**config.mk**
```make
export PLATFORM = asap7
export DESIGN_NAME = sort_result_streamer
export DESIGN_NICKNAME = d
export VERILOG_FILES = /design/src/rtl/sort_pkg.sv /design/src/rtl/sort_valid_count.sv /design/src/rtl/sort_result_streamer.sv
export SDC_FILE = /design/constraint.sdc
export NUM_CORES = 1
export LEC_CHECK = 0
export ABC_AREA = 1
export CAP_MARGIN = 40
export CORE_ASPECT_RATIO = 1.2
export CORE_UTILIZATION = 50
export CORNER = TC
export DETAILED_ROUTE_END_ITERATION = 6
export DONT_BUFFER_PORTS = 1
export GPL_TIMING_DRIVEN = 0
export PLACE_DENSITY = 0.68
export SKIP_LAST_GASP = 1
export SYNTH_ARGS = -nofsm -noshare
export SYNTH_HDL_FRONTEND = slang
export SYNTH_SLANG_ARGS = --single-unit
```
**constraint.sdc**
```tcl
# times in ps, capacitances in fF
create_clock -name clk -period 725 [get_ports clk]
set_clock_uncertainty 10 [all_clocks]
set_input_delay 72.5 -clock clk [delete_from_list [all_inputs] [get_ports clk]]
set_output_delay 72.5 -clock clk [all_outputs]
set_load 2 [all_outputs]
```
**src/rtl/sort_pkg.sv**
```systemverilog
// Shared constants and state encoding for the sort result streamer.
// Latency: n/a (declarations only).
// Backpressure: n/a.
package sort_pkg;

  localparam int OUT_NUM     = 4;
  localparam int DATA_LENGTH = 14;
  localparam int NUM_WIDTH   = 6;

  // A slot holding this value carries no result.
  localparam logic [DATA_LENGTH-1:0] EMPTY_DATA = '1;

  typedef enum logic [1:0] {
    IDLE = 2'd0,
    SEND = 2'd1,
    DONE = 2'd2
  } state_t;

endpackage

```
**src/rtl/sort_valid_count.sv**
```systemverilog
// Counts the leading non-empty slots of a sorted snapshot (stops at the first empty one).
// Latency: combinational.
// Backpressure: none; the result is registered by the parent at capture.
module sort_valid_count #(
  parameter int OUT_NUM     = 4,
  parameter int DATA_LENGTH = 14,
  parameter int CNT_WIDTH   = 3
) (
  input  logic [DATA_LENGTH-1:0] i_data [OUT_NUM],
  output logic [CNT_WIDTH-1:0]   o_count
);

  logic [CNT_WIDTH-1:0] w_count;
  logic                 w_stop;

  // Walk slots in rank order; anything after the first empty slot is ignored.
  always_comb begin
    w_count = '0;
    w_stop  = 1'b0;
    for (int i = 0; i < OUT_NUM; i++) begin
      if (!w_stop && (i_data[i] != {DATA_LENGTH{1'b1}})) begin
        w_count = w_count + CNT_WIDTH'(1);
      end else begin
        w_stop = 1'b1;
      end
    end
  end

  assign o_count = w_count;

endmodule

```
**src/rtl/sort_result_streamer.sv**
```systemverilog
// Snapshots the top-N sorter result on sort_finish and streams non-empty entries in rank order.
// Latency: first beat one cycle after sort_finish; one beat per cycle while out_ready is high.
// Backpressure: beats hold stable while out_ready is low; sort_finish during a drain is dropped and flagged.
module sort_result_streamer #(
  parameter int OUT_NUM     = sort_pkg::OUT_NUM,
  parameter int DATA_LENGTH = sort_pkg::DATA_LENGTH,
  parameter int NUM_WIDTH   = sort_pkg::NUM_WIDTH,
  parameter int RANK_WIDTH  = $clog2(OUT_NUM)
) (
  input  logic                   clk,
  input  logic                   rst_n,
  input  logic                   sort_finish,
  input  logic [DATA_LENGTH-1:0] sorted_data [OUT_NUM],
  input  logic [NUM_WIDTH-1:0]   sorted_addr [OUT_NUM],
  output logic                   out_valid,
  input  logic                   out_ready,
  output logic [DATA_LENGTH-1:0] out_data,
  output logic [NUM_WIDTH-1:0]   out_addr,
  output logic [RANK_WIDTH-1:0]  out_rank,
  output logic                   out_last,
  output logic                   drain_done,
  output logic [RANK_WIDTH:0]    entry_count,
  output logic                   busy,
  output logic                   overrun
);

  import sort_pkg::*;

  localparam int CNT_WIDTH = RANK_WIDTH + 1;

  state_t                 r_state;
  logic [DATA_LENGTH-1:0] r_snap_data [OUT_NUM];
  logic [NUM_WIDTH-1:0]   r_snap_addr [OUT_NUM];
  logic [CNT_WIDTH-1:0]   r_n;
  logic [RANK_WIDTH-1:0]  r_rank;
  logic                   r_valid;
  logic [DATA_LENGTH-1:0] r_data;
  logic [NUM_WIDTH-1:0]   r_addr;
  logic                   r_last;
  logic                   r_done;
  logic [CNT_WIDTH-1:0]   r_count;
  logic                   r_busy;
  logic                   r_overrun;

  logic [CNT_WIDTH-1:0]   w_n;
  logic                   w_accept;
  logic [RANK_WIDTH-1:0]  w_next_rank;
  logic                   w_next_last;

  sort_valid_count #(
    .OUT_NUM     (OUT_NUM),
    .DATA_LENGTH (DATA_LENGTH),
    .CNT_WIDTH   (CNT_WIDTH)
  ) u_valid_count (
    .i_data  (sorted_data),
    .o_count (w_n)
  );

  // out_valid is a pure register, so out_ready only influences the next state.
  assign w_accept    = r_valid & out_ready;
  assign w_next_rank = r_rank + RANK_WIDTH'(1);
  assign w_next_last = ({1'b0, w_next_rank} == (r_n - CNT_WIDTH'(1)));

  // Capture/drain FSM; every output is a register so reset clears the stream immediately.
  always_ff @(posedge clk or negedge rst_n) begin
    if (!rst_n) begin
      r_state   <= IDLE;
      for (int i = 0; i < OUT_NUM; i++) begin
        r_snap_data[i] <= '1;
        r_snap_addr[i] <= '0;
      end
      r_n       <= '0;
      r_rank    <= '0;
      r_valid   <= 1'b0;
      r_data    <= '0;
      r_addr    <= '0;
      r_last    <= 1'b0;
      r_done    <= 1'b0;
      r_count   <= '0;
      r_busy    <= 1'b0;
      r_overrun <= 1'b0;
    end else begin
      case (r_state)
        SEND: begin
          // The snapshot belongs to the drain in progress; a new result is lost.
          if (sort_finish) begin
            r_overrun <= 1'b1;
          end
          if (w_accept) begin
            if (r_last) begin
              r_state <= DONE;
              r_valid <= 1'b0;
              r_last  <= 1'b0;
              r_data  <= '0;
              r_addr  <= '0;
              r_rank  <= '0;
              r_done  <= 1'b1;
              r_count <= r_n;
            end else begin
              r_rank  <= w_next_rank;
              r_data  <= r_snap_data[w_next_rank];
              r_addr  <= r_snap_addr[w_next_rank];
              r_last  <= w_next_last;
            end
          end
        end
        default: begin
          // IDLE and the single DONE cycle both accept a fresh snapshot.
          r_state <= IDLE;
          r_done  <= 1'b0;
          r_count <= '0;
          r_busy  <= 1'b0;
          if (sort_finish) begin
            r_snap_data <= sorted_data;
            r_snap_addr <= sorted_addr;
            r_n         <= w_n;
            r_busy      <= 1'b1;
            if (w_n != '0) begin
              r_state <= SEND;
              r_valid <= 1'b1;
              r_rank  <= '0;
              r_data  <= sorted_data[0];
              r_addr  <= sorted_addr[0];
              r_last  <= (w_n == CNT_WIDTH'(1));
            end else begin
              r_state <= DONE;
              r_done  <= 1'b1;
              r_count <= '0;
            end
          end
        end
      endcase
    end
  end

  assign out_valid   = r_valid;
  assign out_data    = r_data;
  assign out_addr    = r_addr;
  assign out_rank    = r_rank;
  assign out_last    = r_last;
  assign drain_done  = r_done;
  assign entry_count = r_count;
  assign busy        = r_busy;
  assign overrun     = r_overrun;

endmodule
```
**asap7_excerpts/config.mk**
```make
# Excerpt of asap7/config.mk
# A value set with ?= is a default, which the design's own settings replace.
export DONT_USE_CELLS          = *x1p*_ASAP7* *xp*_ASAP7*
export DONT_USE_CELLS          += SDF* ICG*
export MIN_ROUTING_LAYER       ?= M2
export MIN_CLK_ROUTING_LAYER   ?= M4
export MAX_ROUTING_LAYER       ?= M7
```
**asap7_excerpts/tech.lef**
```lef
# Excerpt of asap7/lef/asap7_tech_1x_201209.lef
LAYER M2
  TYPE ROUTING ;
  DIRECTION HORIZONTAL ;
  WIDTH 0.018 ;
  PITCH 0.045 0.036 ;
END M2
LAYER M3
  TYPE ROUTING ;
  DIRECTION VERTICAL ;
  PITCH 0.036 ;
  WIDTH 0.018 ;
END M3
LAYER M4
  TYPE ROUTING ;
  DIRECTION HORIZONTAL ;
  PITCH 0.048 ;
  WIDTH 0.024 ;
END M4
LAYER M5
  TYPE ROUTING ;
  DIRECTION VERTICAL ;
  PITCH 0.048 ;
  WIDTH 0.024 ;
END M5
LAYER M6
  TYPE ROUTING ;
  DIRECTION HORIZONTAL ;
  PITCH 0.064 ;
  WIDTH 0.032 ;
END M6
LAYER M7
  TYPE ROUTING ;
  DIRECTION VERTICAL ;
  PITCH 0.064 ;
  WIDTH 0.032 ;
  TYPE ROUTING ;
  DIRECTION VERTICAL ;
END M7
# Excerpt of asap7/lef/asap7sc7p5t_28_R_1x_220121a.lef
SITE asap7sc7p5t
  CLASS CORE ;
  SIZE 0.054 BY 0.270 ;
END asap7sc7p5t
```
**asap7_excerpts/setRC.tcl**
```tcl
# Excerpt of asap7/setRC.tcl
# kohm/um and fF/um, for estimates until the routed wires are extracted.
set_layer_rc -layer M2 -resistance 4.62311E-02 -capacitance 1.84542E-01
set_layer_rc -layer M3 -resistance 3.63251E-02 -capacitance 1.53955E-01
set_layer_rc -layer M4 -resistance 2.03083E-02 -capacitance 1.89434E-01
set_layer_rc -layer M5 -resistance 1.93005E-02 -capacitance 1.71593E-01
set_layer_rc -layer M6 -resistance 1.18619E-02 -capacitance 1.76146E-01
set_layer_rc -layer M7 -resistance 1.25311E-02 -capacitance 1.47030E-01
set_wire_rc -signal -resistance 3.23151E-02 -capacitance 1.73323E-01
set_wire_rc -clock -resistance 5.13971E-02 -capacitance 1.44549E-01
```
**asap7_excerpts/cells.lib**
```liberty
/* An excerpt, not the whole library; the values are those that the flow read. It holds, for a
   selection of cell families, the type with the most total area after synthesis of run 1. It also
   covers part of the worst setup path after synthesis of run 1. Some of that path's arcs have their
   delay table, with only the index points near the path's slews and loads. Where several tables fit
   an arc's edges, the slowest sets its delay; tables that set no delay on this path are left out.
   Further tables are examples, with their first few index points only. All files have the units and
   conditions of the first. Everything else is left out. */
/* asap7/lib/NLDM/asap7sc7p5t_AO_RVT_TT_nldm_211120.lib.gz */
library (asap7sc7p5t_AO_RVT_TT_nldm_211120) {
  delay_model : table_lookup;
  capacitive_load_unit (1,ff);
  leakage_power_unit : "1pW";
  time_unit : "1ps";
  voltage_unit : "1V";
  input_threshold_pct_fall : 50;
  input_threshold_pct_rise : 50;
  nom_temperature : 25;
  nom_voltage : 0.7;
  output_threshold_pct_fall : 50;
  output_threshold_pct_rise : 50;
  slew_lower_threshold_pct_fall : 10;
  slew_lower_threshold_pct_rise : 10;
  slew_upper_threshold_pct_fall : 90;
  slew_upper_threshold_pct_rise : 90;
  operating_conditions (PVT_0P7V_25C) {
    process : 1;
    temperature : 25;
    voltage : 0.7;
  }
  lu_table_template (delay_template_7x7_x1) {
    variable_1 : input_net_transition;
    variable_2 : total_output_net_capacitance;
  }
  cell (AO21x1_ASAP7_75t_R) {
    area : 0.08748;
    leakage_power () {
      value : 121.333;
    }
    pin (Y) {
      direction : output;
      function : "(A1 * A2) + (B)";
    }
    pin (A1) {
      direction : input;
      capacitance : 0.556025;
    }
    pin (A2) {
      direction : input;
      capacitance : 0.57002;
    }
    pin (B) {
      direction : input;
      capacitance : 0.570737;
    }
  }
  cell (AOI21x1_ASAP7_75t_R) {
    area : 0.11664;
    pin (Y) {
      direction : output;
      function : "(!A1 * !B) + (!A2 * !B)";
      timing () {
        related_pin : "A2";
        timing_sense : negative_unate;
        timing_type : combinational;
        cell_rise (delay_template_7x7_x1) {
          index_1 ("5, 10, 20");
          index_2 ("0.36, 0.72");
          values ( \
            "8.81627, 10.2534", \
            "10.205, 11.6247", \
            "12.4691, 14.1163" \
          );
        }
      }
    }
    pin (A1) {
      direction : input;
      capacitance : 1.11252;
    }
    pin (A2) {
      direction : input;
      capacitance : 0.963289;
    }
    pin (B) {
      direction : input;
      capacitance : 1.13437;
    }
  }
}
/* asap7/lib/NLDM/asap7sc7p5t_INVBUF_RVT_TT_nldm_220122.lib.gz */
library (asap7sc7p5t_INVBUF_RVT_TT_nldm_211120) {
  lu_table_template (delay_template_7x7_x1) {
    variable_1 : input_net_transition;
    variable_2 : total_output_net_capacitance;
  }
  cell (BUFx2_ASAP7_75t_R) {
    area : 0.0729;
    pin (Y) {
      direction : output;
      function : "A";
      timing () {
        related_pin : "A";
        timing_sense : positive_unate;
        timing_type : combinational;
        cell_rise (delay_template_7x7_x1) {
          index_1 ("10, 20, 40, 80");
          index_2 ("5.76, 11.52, 23.04");
          values ( \
            "28.3809, 39.8884, 62.7182", \
            "31.5351, 43.0399, 65.9169", \
            "37.1229, 48.6769, 71.4952", \
            "44.615, 56.2311, 79.1033" \
          );
        }
      }
    }
    pin (A) {
      direction : input;
      capacitance : 0.534279;
    }
  }
  cell (INVx1_ASAP7_75t_R) {
    area : 0.04374;
    pin (Y) {
      direction : output;
      function : "!A";
      timing () {
        related_pin : "A";
        timing_sense : negative_unate;
        timing_type : combinational;
        cell_fall (delay_template_7x7_x1) {
          index_1 ("20, 40");
          index_2 ("2.88, 5.76, 11.52");
          values ( \
            "18.4017, 27.697, 46.399", \
            "24.5832, 35.049, 53.655" \
          );
        }
      }
    }
    pin (A) {
      direction : input;
      capacitance : 0.619928;
    }
  }
}
/* asap7/lib/NLDM/asap7sc7p5t_OA_RVT_TT_nldm_211120.lib.gz */
library (asap7sc7p5t_OA_RVT_TT_nldm_211120) {
  lu_table_template (delay_template_7x7_x1) {
    variable_1 : input_net_transition;
    variable_2 : total_output_net_capacitance;
  }
  cell (OA21x2_ASAP7_75t_R) {
    area : 0.10206;
    pin (Y) {
      direction : output;
      function : "(A1 * B) + (A2 * B)";
      timing () {
        related_pin : "B";
        timing_sense : positive_unate;
        timing_type : combinational;
        when : "(A1 * !A2)";
        cell_fall (delay_template_7x7_x1) {
          index_1 ("10, 20, 40");
          index_2 ("1.44, 2.88, 5.76");
          values ( \
            "18.7101, 21.695, 26.8477", \
            "22.3075, 25.2924, 30.4652", \
            "28.3945, 31.4929, 36.7573" \
          );
        }
      }
    }
    pin (A1) {
      direction : input;
      capacitance : 0.554684;
    }
    pin (A2) {
      direction : input;
      capacitance : 0.584891;
    }
    pin (B) {
      direction : input;
      capacitance : 0.572654;
    }
  }
}
/* asap7/lib/NLDM/asap7sc7p5t_SEQ_RVT_TT_nldm_220123.lib */
library (asap7sc7p5t_SEQ_RVT_TT_nldm_220123) {
  power_lut_template (passive_power_template_7x1) {
    variable_1 : input_transition_time;
  }
  cell (DFFASRHQNx1_ASAP7_75t_R) {
    area : 0.37908;
    leakage_power () {
      value : 288.555;
    }
    pin (QN) {
      direction : output;
      function : "IQN";
    }
    pin (CLK) {
      direction : input;
      capacitance : 0.462899;
      internal_power () {
        when : "(!D * !RESETN * !SETN * !QN)";
        rise_power (passive_power_template_7x1) {
          index_1 ("5, 10");
          values ( \
            "0.267014, 0.264108" \
          );
        }
      }
    }
    pin (D) {
      direction : input;
      capacitance : 0.561679;
    }
    pin (RESETN) {
      direction : input;
      capacitance : 0.73979;
    }
    pin (SETN) {
      direction : input;
      capacitance : 1.07945;
    }
    ff (IQN,IQNN) {
      clear : "!SETN";
      clocked_on : "CLK";
      next_state : "!D";
      preset : "!RESETN";
    }
  }
}
/* asap7/lib/NLDM/asap7sc7p5t_SIMPLE_RVT_TT_nldm_211120.lib.gz */
library (asap7sc7p5t_SIMPLE_RVT_TT_nldm_211120) {
  lu_table_template (delay_template_7x7_x1) {
    variable_1 : input_net_transition;
    variable_2 : total_output_net_capacitance;
  }
  cell (NAND2x1_ASAP7_75t_R) {
    area : 0.08748;
    leakage_power () {
      value : 91.2355;
    }
    pin (Y) {
      direction : output;
      function : "(!A) + (!B)";
      timing () {
        related_pin : "B";
        timing_sense : negative_unate;
        timing_type : combinational;
        cell_rise (delay_template_7x7_x1) {
          index_1 ("20, 40, 80");
          index_2 ("2.88, 5.76, 11.52");
          values ( \
            "22.6515, 34.1504, 57.0868", \
            "29.8862, 41.8162, 64.6018", \
            "40.686, 55.8825, 79.3889" \
          );
        }
      }
    }
    pin (A) {
      direction : input;
      capacitance : 0.990183;
    }
    pin (B) {
      direction : input;
      capacitance : 0.990331;
    }
  }
  cell (NOR2x1_ASAP7_75t_R) {
    area : 0.08748;
    leakage_power () {
      value : 82.0628;
    }
    pin (Y) {
      direction : output;
      function : "(!A * !B)";
    }
    pin (A) {
      direction : input;
      capacitance : 1.00136;
    }
    pin (B) {
      direction : input;
      capacitance : 1.01718;
    }
  }
}
```
== Use of the excerpt's cells after synthesis of run 1 ==
{| class="wikitable"
|+ Instances and area
! cell type !! count !! area of all instances (um^2)
|-
| DFFASRHQNx1 || 114 || 43.215
|-
| NOR2x1 || 148 || 12.947
|-
| AO21x1 || 93 || 8.136
|-
| NAND2x1 || 61 || 5.336
|-
| OA21x2 || 30 || 3.062
|-
| INVx1 || 65 || 2.843
|-
| AOI21x1 || 22 || 2.566
|-
| BUFx2 || 31 || 2.260
|-
| other types (17) || 95 || 11.562
|-
| total || 659 || 91.927
|}

== Cell delays on the worst setup path before layout of run 1 ==
OpenSTA, ideal clock, no wires.

* Path type: flip-flop to flip-flop
* Launch clock arrival: 0.0 ps

{| class="wikitable"
|+ Arcs
! cell type !! pins !! edge in and out !! input transition (ps) !! load capacitance (fF) !! cell delay (ps) !! arrival at the output (ps)
|-
| DFFASRHQNx1 || CLK to QN || rise to rise || 0.0 || 0.53 || 48.2 || 48.2
|-
| BUFx2 || A to Y || rise to rise || 17.2 || 6.00 || 31.1 || 79.4
|-
| INVx1 || A to Y || rise to fall || 30.0 || 5.58 || 30.8 || 110.1
|-
| NAND2x1 || B to Y || fall to rise || 41.7 || 3.36 || 32.4 || 142.5
|-
| BUFx2 || A to Y || rise to rise || 39.1 || 9.10 || 43.6 || 186.0
|-
| OA21x2 || B to Y || rise to rise || 43.6 || 1.11 || 29.0 || 215.0
|-
| OAI21x1 || A1 to Y || rise to fall || 11.5 || 0.57 || 8.6 || 223.6
|-
| OA21x2 || B to Y || fall to fall || 18.1 || 0.96 || 20.6 || 244.2
|-
| AOI21x1 || A2 to Y || fall to rise || 9.9 || 0.56 || 11.0 || 255.2
|}

* Data arrival time: 255.2 ps
* Data required time: 691.4 ps
* Slack: 436.2 ps

==> out/qor.csv, run 1 <==
stage,metric,value,unit
min_path,Hold Crit Start,sorted_data[42],
clock_tree,post-CTS setup repair buffer count,0,
final_layout,Area growth syn-to-layout,27.23,%
critical_path,Worst Path Arrival,268,ps
final_layout,Post-Layout Cell Count,1064,
die,Die W,14.38,um
timing,Max Slew Vio Count,0,
pwr,Tot Pwr,1.138,mW
route,Via Count,7045,
timing,Worst Tran Pin Value,160.9,ps
route,Routed WL per cell,2.130,um
place,placed cells,880,
timing,period utilisation layout,48.38,%
route,initial DRC count,155,
timing,Final min period,350.7,ps
min_path,Hold Crit Class,in2reg,
die,core box area,179.5,um2
timing,Max Fclk,2.851,GHz
place,Final HPWL DP,1584,um
timing,final setup fails,0,
critical_path,worst-path fanout max,10,
critical_path,FF-to-FF Start,out_rank[1]$_DFFE_PN0P_,
clock_tree,clock tree root buffer cell,BUFx4,
timing,TNS Setup,0,ps
yosys,Syn Inst Count,659,
yosys,#FFs+latches synth,114,
yosys,post-synth design cell area,91.93,um2
critical_path,CP endpoint kind,output pin,
critical_path,Setup CP Type,reg2out,
yosys,Syn. warnings,1,
timing,Slew headroom,49.73,%
die,row count,54,
clock_tree,cts bufs inserted,17,
global_routing,first-pass GRT wire length,3467,um
final_layout,layout cell share with drive strength beyond 1,27.51,%
timing,worst hold slack,4.178,ps
pwr,worst vdd ir,0.002332,V
route,Remaining DRCs,0,
yosys,share of the yosys chip area belonging to registers,47.01,%
global_routing,total global-route track usage,11.54,%
clock_tree,CTS tree,built,
route,via/cell ratio,6.621,
critical_path,required time of the critical path,643,ps
die,Die H,16.85,um
place,number of port buffers,0,
timing,Final Hold Vio Count,0,
clock_tree,Post-CTS Hold Fix Bufs,127,
global_routing,number of global-route vias before repair,6589,
final_layout,diode count,0,
clock_tree,CTS sink count,114,
route,ANT nets after route,0,
critical_path,FF-to-FF path depth,8,
route,post-detailed-routing wire length,2266,um
route,Initial DRT Pass Iterations,4,
yosys,"Distinct cells, synth",25,
status,status,finished clean,
clock_tree,Longest Clk Path Bufs,2,
final_layout,Fillers,942,
pwr,power density cells,9733,mW/mm2
critical_path,CP startpoint kind,flip-flop,
global_routing,largest net degree at the start of global routing,115,
min_path,hold depth,2,
die,die area,242.3,um2
clock_tree,Clock Pin Slew Worst Setup and Hold Paths,14,ps
timing,RSZ-0062 raised after global routing,false,
global_routing,total global routing overflow,0,
critical_path,CP Launch Point,out_rank[1]$_DFFE_PN0P_,
yosys,Mean Syn Cell Area,0.1395,um2
place,routability cong.,0.5697,
die,Starting Density,51.21,%
flow_run,maxcap violations,0,
clock_tree,H-tree depth,4,
clock_tree,Clock Latency Late Sink,84,ps
final_layout,nets,1027,
die,io pins,114,
pwr,Leakage,75.65,nW
worst max-delay path, stage by stage, from the launching register on:
cell and delay, ps:
DFFASRHQNx1 55, BUFx2 34, INVx1 37, BUFx2 55
final timing paths:
| check | end | slack [ps] |
|---|---|---|
| max | out_rank[1] | 374 |
| min | r_snap_data[42]$_DFFE_PN1P_ | 4 |
| max reg2reg | out_data[0]$_DFFE_PN0P_ | 399 |
| min reg2reg | out_valid$_DFFE_PN0P_ | 48 |
| max in group asynchronous | r_snap_data[54]$_DFFE_PN1P_ | 535 |
| min in group asynchronous | busy$_DFFE_PN0N_ | 15 |
metrics by stage:
stage | setup slack, ps | cell area [um2] | util (%)
after floorplan | 436.2 | 96.87 | -
after global placement | 401.2 | 100.0 | 55.72
after detailed placement | 401.3 | 100.0 | 55.72
after CTS | 372.0 | 114.8 | 63.94
after global routing | 360.9 | 117.0 | 65.16
final | 374.3 | 117.0 | 65.16
report_power, final:
group,internal [mW],leakage (nW),total [mW],switching [mW]
clock network,0.142,7.78,0.222,0.0798
registers,0.310,19.6,0.375,0.0649
logic,0.240,48.3,0.541,0.301
total,0.693,75.7,1.14,0.446
final cells by class:
cell class / instances / area [um2] / share of cell area, %
clock inverter: 5 / 0.4082 / 0.3490
sequential: 114 / 43.22 / 36.95
inverter: 68 / 3.033 / 2.593
timing repair buffer: 152 / 11.55 / 9.873
tie: 114 / 4.986 / 4.263
buffer: 35 / 2.756 / 2.356
multi-input combinational: 441 / 42.88 / 36.66
tap: 108 / 3.149 / 2.693
clock buffer: 27 / 4.986 / 4.263
kinds of logic (layout without fill, tap and decap cells):
logic type             count (synthesis)  count (layout)  share of synthesized area, %
AND/OR/NAND/NOR                      241             241                         23.89
other                                  1             114                       0.04758
AO/OA/AOI/OAI                        200             200                         22.76
flip-flops                           114             114                         47.01
buffers and inverters                103             287                         6.297
synth_stat cells:
library cell  instances  area (um2)
INVx1                65       2.843
INVx3                 1     0.07290
AND2x2                9      0.7873
BUFx5                 1      0.1166
NAND3x1               6      0.9623
AO21x1               93       8.136
DFFASRHQNx1         114       43.22
BUFx3                 1     0.08748
OA21x2               30       3.062
OAI22x1              15       2.187
NOR2x1              148       12.95
NOR3x1                4      0.6415
AO22x1                5      0.6561
INVx2                 2      0.1166
NAND2x1              61       5.336
AOI21x1              22       2.566
AOI22x1               8       1.166
BUFx6f                2      0.2916
NAND2x2               1      0.1458
AND4x1                2      0.2041
AND3x1                9      0.7873
TIEHIx1               1     0.04374
AND2x4                1      0.1458
OAI21x1              27       3.149
BUFx2                31       2.260
routing by layer:
metal  part of all wire [%]  GRT usage, %  wire [um]  vias up
M2                       34         25.36        761     3846
M7                        0             0          0        -
M1                        -             -          -     2589
M4                       12         4.343        279       77
M5                      3.9         3.573         89        0
M6                        0             0          0        0
M3                       50         23.42       1136      533
sequential cells by signal, summed over array words and instances (netlist names), 2 cells and up:
signal and cells:
r_snap_data 56, r_snap_addr 24, out_data 14, out_addr 6
entry_count 3, r_n 3, out_rank 2
placed cells by master, fill, tap and decap left out:
cell and n:
BUFx2 184, NOR2x1 148, DFFASRHQNx1 114, TIEHIx1 114
AO21x1 93, INVx1 65, NAND2x1 61, OA21x2 30
OAI21x1 27, AOI21x1 22, BUFx10 22, OAI22x1 15
AND2x2 9, AND3x1 9, AOI22x1 8, NAND3x1 6
AO22x1 5, NOR3x1 4, INVx3 4, INVx2 2
BUFx6f 2, AND4x1 2, BUFx8 2, AND2x4 1
NAND2x2 1, BUFx3 1, BUFx5 1, BUFx4 1
INVx5 1, INVx4 1, BUFx24 1
(Power assumes the default switching activity.)
==> run 2, diff against run 1 <==
--- a/config.mk
+++ b/config.mk
@@ -5,7 +5,7 @@
 export SDC_FILE = /design/constraint.sdc
 export NUM_CORES = 1
 export LEC_CHECK = 0
-export ABC_AREA = 1
+export ABC_AREA = 0
 export CAP_MARGIN = 40
 export CORE_ASPECT_RATIO = 1.2
 export CORE_UTILIZATION = 50
==> constraint.sdc (replaced) <==
# times in ps, capacitances in fF
create_clock -name clk -period 350 [get_ports clk]
set_clock_uncertainty 10 [all_clocks]
set_input_delay 35 -clock clk [delete_from_list [all_inputs] [get_ports clk]]
set_output_delay 35 -clock clk [all_outputs]
set_load 2 [all_outputs]
==> run 2 against run 1 <==
Highest routed layer unchanged. Register-to-register slack got worse by 370 ps. Total power is 110% higher. Flip-flop and latch count stayed put. Count of clock-buffer cells in the layout decreased by 1. Critical path depth up 4. Clock power rose by 110%. Cell count grew 8.6%. Cell area rose by 3.5%. Routed wire length grew 3.4%. Worst hold slack got worse by 2.2 ps.
==> out/qor.csv, run 2 <==
stage,metric,value,unit
pwr,clock share of power,19.3,%
yosys,share of the yosys chip area belonging to registers,51.56,%
pwr,Internal Pwr Total,1.560,mW
final_layout,"most common cell after layout, fill and taps aside",BUFx2,
yosys,fraction of registers with async set/reset,100.0,%
yosys,Synth area leaders,"DFFASRHQNx1 52%, AO21x1 12%, NOR2x1 5.9%",
clock_tree,Clock Pin Slew Worst Setup and Hold Paths,14,ps
route,Routed WL per cell,2.029,um
critical_path,Setup CP Type,reg2reg,
status,status,finished clean,
route,post-detailed-routing wire length,2343,um
yosys,#FFs+latches synth,114,
route,ANT nets after route,0,
timing,Worst Tran Pin Value,141.2,ps
critical_path,CP endpoint kind,flip-flop,
global_routing,largest net degree at the start of global routing,59,
pwr,P_sw,0.8219,mW
place,number of port buffers,0,
yosys,main flop type after synthesis,DFFASRHQNx1,
global_routing,total global-route track usage,11.39,%
final_layout,max FFs per register,56,
final_layout,most frequent cells in the layout,"357 x BUFx2, 114 x DFFASRHQNx1, 114 x TIEHIx1",
yosys,"Distinct cells, synth",25,
timing,RSZ-0062 raised after global routing,false,
critical_path,Worst Path Arrival,377,ps
pwr,sw frac,34.50,%
critical_path,worst-path fanout max,10,
die,Die W,13.82,um
pwr,Seq pwr share,31.3,%
die,core box area,165.3,um2
critical_path,CP startpoint kind,flip-flop,
yosys,top cell type's share of synthesized area,51.56,%
route,via/cell ratio,6.582,
yosys,"count leader, synth",DFFASRHQNx1,
final_layout,nets,1122,
clock_tree,Clock Latency Late Sink,83,ps
clock_tree,cts bufs inserted,17,
final_layout,Post-Layout Cell Count,1155,
yosys,Synth area leader,DFFASRHQNx1,
timing,Final Hold Vio Count,0,
global_routing,number of global-route vias before repair,6441,
route,Via Count,7602,
place,routability cong.,0.6081,
critical_path,Reg2Reg Setup Slack,26,ps
route,initial DRC count,191,
die,die area,223.6,um2
pwr,Leakage,84.48,nW
global_routing,total global routing overflow,0,
die,row count,52,
clock_tree,H-tree depth,4,
pwr,combinational power share,49.4,%
route,Initial DRT Pass Iterations,4,
yosys,Syn Inst Count,582,
min_path,Hold Crit Class,in2reg,
yosys,post-synth design cell area,83.82,um2
yosys,Mean Syn Cell Area,0.1440,um2
timing,Max Slew Vio Count,0,
critical_path,FF-to-FF path depth,7,
place,Final HPWL DP,1503,um
timing,final setup fails,0,
timing,Final min period,324.1,ps
timing,TNS Setup,0,ps
place,placed cells,799,
min_path,hold depth,4,
route,Remaining DRCs,0,
timing,Slew headroom,55.88,%
yosys,Syn. warnings,1,
final_layout,diode count,0,
die,Starting Density,50.71,%
pwr,worst vdd ir,0.005222,V
global_routing,first-pass GRT wire length,3216,um
pwr,power density cells,19680,mW/mm2
final_layout,layout cell share with drive strength beyond 1,47.00,%
die,io pins,114,
critical_path,required time of the critical path,403,ps
final_layout,Area growth syn-to-layout,44.39,%
clock_tree,CTS sink count,114,
clock_tree,Longest Clk Path Bufs,2,
clock_tree,CTS tree,built,
timing,Max Fclk,3.085,GHz
die,Die H,16.18,um
final_layout,Fillers,760,
flow_run,maxcap violations,0,
final_layout,largest reg by FF count,r_snap_data,
timing,period utilisation layout,92.60,%
clock_tree,clock tree root buffer cell,BUFx4,
yosys,Post-synth top cells,"114 x DFFASRHQNx1, 113 x AO21x1, 71 x INVx1",
## run 2: changes by cell type in the layout (fill, tap and decap cells not counted), sizes merged, moves of 14 or more
cell	before	now
AND2	10	39
AND4	2	17
AO21	93	113
AO221	0	20
AOI21	22	0
BUF	214	390
NAND2	62	30
NOR2	148	57
OA21	30	16
OA211	0	34
OAI21	27	11
OAI22	15	0
## run 2: critical path, stage by stage, from the launching register on
cell and delay [ps]:
DFFASRHQNx1 66, INVx1 21, NAND2x1 33, AND2x2 36, BUFx2 44, BUFx2 46
AO21x1 26, BUFx2 18
## run 2: cell type report
type	instances	area, um2	share of cell area, %
tie cells	114	4.986	4.120
plain buffers	40	3.062	2.530
clock buffers	26	4.957	4.096
well taps	104	3.033	2.506
repair buffers	324	23.82	19.68
flip-flops and latches	114	43.22	35.71
inverters	71	3.106	2.566
multi-input cells	356	34.39	28.42
clock inverters	6	0.4520	0.3734
## run 2: layer usage
metal	track usage [%]	wire length [um]	up-vias
M4	3.395	288	94
M1	-	-	2768
M2	25.17	743	4117
M3	23.46	1225	623
M6	0	0	0
M5	3.837	85	0
M7	0	0	-
## run 2: final timing paths
check	startpoint	endpoint
worst max-delay path	r_state[0]$_DFFE_PN0P_	r_snap_data[42]$_DFFE_PN1P_
worst min-delay path	sorted_data[49]	r_snap_data[49]$_DFFE_PN1P_
worst max register to register	r_state[0]$_DFFE_PN0P_	r_snap_data[42]$_DFFE_PN1P_
worst min register to register	r_n[2]$_DFFE_PN0P_	r_n[2]$_DFFE_PN0P_
max in group asynchronous	rst_n	r_snap_addr[9]$_DFFE_PN0P_
min in group asynchronous	rst_n	r_snap_data[46]$_DFFE_PN1P_
## run 2: repair_timing
action,4_1_cts,5_1_grt
hold buffers,167,157
setup buffers,0,0
setup endpoints to repair,0,0
endpoints found under the hold margin,223,105
## run 2: power by group through the flow
stage                     clock, mW  combinational [mW]  sequential (mW)
after floorplan                   0               0.830            0.735
after global placement            0               0.927            0.750
after detailed placement          0               0.938            0.751
after CTS                     0.458                1.13            0.744
after global routing          0.473                1.23            0.755
final                         0.459                1.18            0.746
## run 2: stage by stage
stage | power (mW) | hold WS (ps) | utilization, % | cell area [um2] | setup slack (ps)
2_1_floorplan | 1.565 | -1.668 | - | 88.76 | 84.51
3_3_place_gp | 1.677 | 7.846 | 55.54 | 91.80 | 55.62
3_5_place_dp | 1.689 | 7.354 | 55.54 | 91.80 | 55.22
4_1_cts | 2.327 | -28.94 | 66.30 | 109.6 | 33.88
5_1_grt | 2.456 | 0.7861 | 73.23 | 121.0 | 17.35
6_report | 2.382 | 1.987 | 73.23 | 121.0 | 25.90
## run 2: logic make-up after synthesis
| kind of cell | count (synthesis) | share of synthesized area (%) |
|---|---|---|
| simple gates | 159 | 17.06 |
| other cells | 1 | 0.05218 |
| xor+xnor | 1 | 0.1913 |
| buf+inv | 111 | 7.358 |
| compound gates | 196 | 23.78 |
| flops | 114 | 51.56 |
==> run 3, diff against run 2 <==
--- a/config.mk
+++ b/config.mk
@@ -8,6 +8,7 @@
 export ABC_AREA = 0
 export CAP_MARGIN = 40
 export CORE_ASPECT_RATIO = 1.2
+export CORE_MARGIN = 0.5
 export CORE_UTILIZATION = 50
 export CORNER = TC
 export DETAILED_ROUTE_END_ITERATION = 6
==> run 3 against run 2 <==
Critical path depth is the same. Global-route usage grew 1.9 points. Cell area fell by 0.13%. Flip-flop and latch count did not move. Combinational power barely moved. Total power decreased by 0.67%. Cell count barely moved. Sequential share of layout area barely moved. First-iteration DRC count unchanged. Fmax fell by 0.86%. Count of clock-buffer cells in the layout grew 1. Register-to-register slack lost 3 ps. Critical path type unchanged.
==> out/qor.csv, run 3 (same netlist as run 2, synthesis figures left out) <==
stage,metric,value,unit
status,status,finished clean,
min_path,hold-critical path endpoint,r_snap_data[55]$_DFFE_PN1P_,
critical_path,Worst path top cell family by delay,buffers and inverters,
clock_tree,CTS sink count,114,
timing,TNS Setup,0,ps
global_routing,first-pass GRT wire length,3201,um
place,placed cells,799,
route,via/cell ratio,6.574,
final_layout,Post-Layout Cell Count,1154,
die,row count,52,
final_layout,most frequent cells in the layout,"361 x BUFx2, 114 x DFFASRHQNx1, 114 x TIEHIx1",
clock_tree,Clock Latency Late Sink,85,ps
timing,Max Slew Vio Count,0,
route,Routed WL per cell,1.978,um
final_layout,layout cell share with drive strength beyond 1,46.95,%
die,Die H,15.18,um
flow_run,maxcap violations,0,
die,Starting Density,50.71,%
final_layout,diode count,0,
timing,Worst Slack Setup Final,23.08,ps
final_layout,Final Cell Area,120.9,um2
critical_path,CP endpoint kind,flip-flop,
route,M4 routed WL,278,um
critical_path,Setup CP Type,reg2reg,
pwr,power density cells,19580,mW/mm2
place,Place WS,49.82,ps
critical_path,critical path buffer and inverter count,4,
place,Final HPWL DP,1444,um
timing,final setup fails,0,
place,routability cong.,0.5998,
die,Die W,12.82,um
pwr,Leakage,84.25,nW
clock_tree,Longest Clk Path Bufs,2,
critical_path,CP most frequent cell,BUFx2,
clock_tree,clock tree root buffer cell,BUFx4,
timing,period utilisation layout,93.41,%
clock_tree,Clock Pin Slew Worst Setup and Hold Paths,14,ps
min_path,hold depth,4,
route,initial DRC count,191,
critical_path,"slowest stage delay, CP",66,ps
die,die area,194.6,um2
critical_path,crit-path cells,"INVx1, NAND2x1, AND2x2, BUFx2, BUFx2, AO21x1, BUFx2",
pwr,worst vdd ir,0.004945,V
timing,Final min period,326.9,ps
timing,Slew headroom,48.90,%
global_routing,number of global-route vias before repair,6433,
final_layout,max FFs per register,56,
critical_path,worst-path fanout max,10,
final_layout,largest reg by FF count,r_snap_data,
global_routing,largest net degree at the start of global routing,59,
route,M2 WL,734,um
timing,Max Fclk,3.059,GHz
timing,Worst Tran Pin Value,163.5,ps
place,number of port buffers,0,
route,ANT nets after route,0,
final_layout,Area growth syn-to-layout,44.20,%
critical_path,CP startpoint kind,flip-flop,
global_routing,total global-route track usage,13.29,%
place,Placed Instance Area,91.80,um2
min_path,Hold Crit Start,sorted_data[55],
final_layout,"most common cell after layout, fill and taps aside",BUFx2,
critical_path,Reg2Reg Setup Slack,23,ps
min_path,Hold Crit Class,in2reg,
critical_path,FF-to-FF path depth,7,
clock_tree,cts bufs inserted,17,
critical_path,worst r2r dst,r_snap_data[43]$_DFFE_PN1P_,
clock_tree,CTS tree,built,
die,io pins,114,
final_layout,nets,1124,
critical_path,FF-to-FF Start,r_state[0]$_DFFE_PN0P_,
timing,RSZ-0062 raised after global routing,false,
die,core box area,165.3,um2
route,Initial DRT Pass Iterations,4,
route,post-detailed-routing wire length,2283,um
critical_path,CP max-delay cell,DFFASRHQNx1,
route,Via Count,7586,
timing,Final Hold Vio Count,0,
critical_path,required time of the critical path,403,ps
global_routing,total global routing overflow,0,
clock_tree,H-tree depth,4,
critical_path,Worst Path Arrival,380,ps
route,Remaining DRCs,0,
route,M3 routed WL,1205,um
run 3: cell types whose count changed in the layout (fill, tap and decap cells not counted):
cell and change:
BUFx10 +1, BUFx2 +4, INVx4 -1, INVx3 -3, BUFx8 -2
run 3: cell type report:
| class | count | area [um2] |
|---|---|---|
| Clock inverter | 2 | 0.1458 |
| Tap cell | 104 | 3.033 |
| Timing Repair Buffer | 326 | 23.97 |
| Tie cell | 114 | 4.986 |
| Multi-Input combinational cell | 356 | 34.39 |
| Fill cell | 803 | 44.41 |
| Buffer | 40 | 3.062 |
| Clock buffer | 27 | 4.957 |
| Inverter | 71 | 3.106 |
| Sequential cell | 114 | 43.22 |
run 3: how the worst max path moves through the flow:
stage / from / endpoint / slack (ps) / depth (start not counted)
after floorplan: r_state[0]$_DFFE_PN0P_ / r_snap_data[33]$_DFFE_PN1P_ / 85 / 6
after global placement: r_state[0]$_DFFE_PN0P_ / r_snap_data[43]$_DFFE_PN1P_ / 54 / 6
after detailed placement: r_state[0]$_DFFE_PN0P_ / r_snap_data[43]$_DFFE_PN1P_ / 50 / 6
after CTS: r_state[0]$_DFFE_PN0P_ / r_snap_data[43]$_DFFE_PN1P_ / 30 / 7
after global routing: r_state[0]$_DFFE_PN0P_ / r_snap_data[43]$_DFFE_PN1P_ / 16 / 7
final: r_state[0]$_DFFE_PN0P_ / r_snap_data[43]$_DFFE_PN1P_ / 23 / 7
run 3: routing by layer:
layer  vias up  global-route usage [%]  share of wire [%]
M7           -                       0                  0
M6           0                       0                  0
M5           0                   3.159                2.8
M4          85                   3.922                 12
M3         656                   28.20                 53
M2        4076                   29.67                 32
M1        2769                       -                  -
run 3: stage by stage:
stage	utilization, %	power (mW)	hold WS (ps)
after floorplan	-	1.565	-1.668
after global placement	55.54	1.676	7.039
after detailed placement	55.54	1.689	6.635
after CTS	66.12	2.310	-27.77
after global routing	73.13	2.438	-0.2672
final	73.13	2.366	2.527
run 3: worst register-to-register path, stage by stage, from the launching register on:
cell         delay [ps]
DFFASRHQNx1          66
INVx1                22
NAND2x1              34
AND2x2               37
BUFx2                44
BUFx2                49
AO21x1               27
BUFx2                18
run 3: where the power goes:
group / leakage, nW / switching [mW] / internal [mW] / total [mW]
logic: 57.4 / 0.546 / 0.630 / 1.18
clock network: 7.40 / 0.154 / 0.288 / 0.442
registers: 19.5 / 0.111 / 0.638 / 0.748
run 3: timing repair:
item,4_1_cts,5_1_grt
hold endpoints to repair,222,105
setup buffers,0,0
hold buffers,167,159
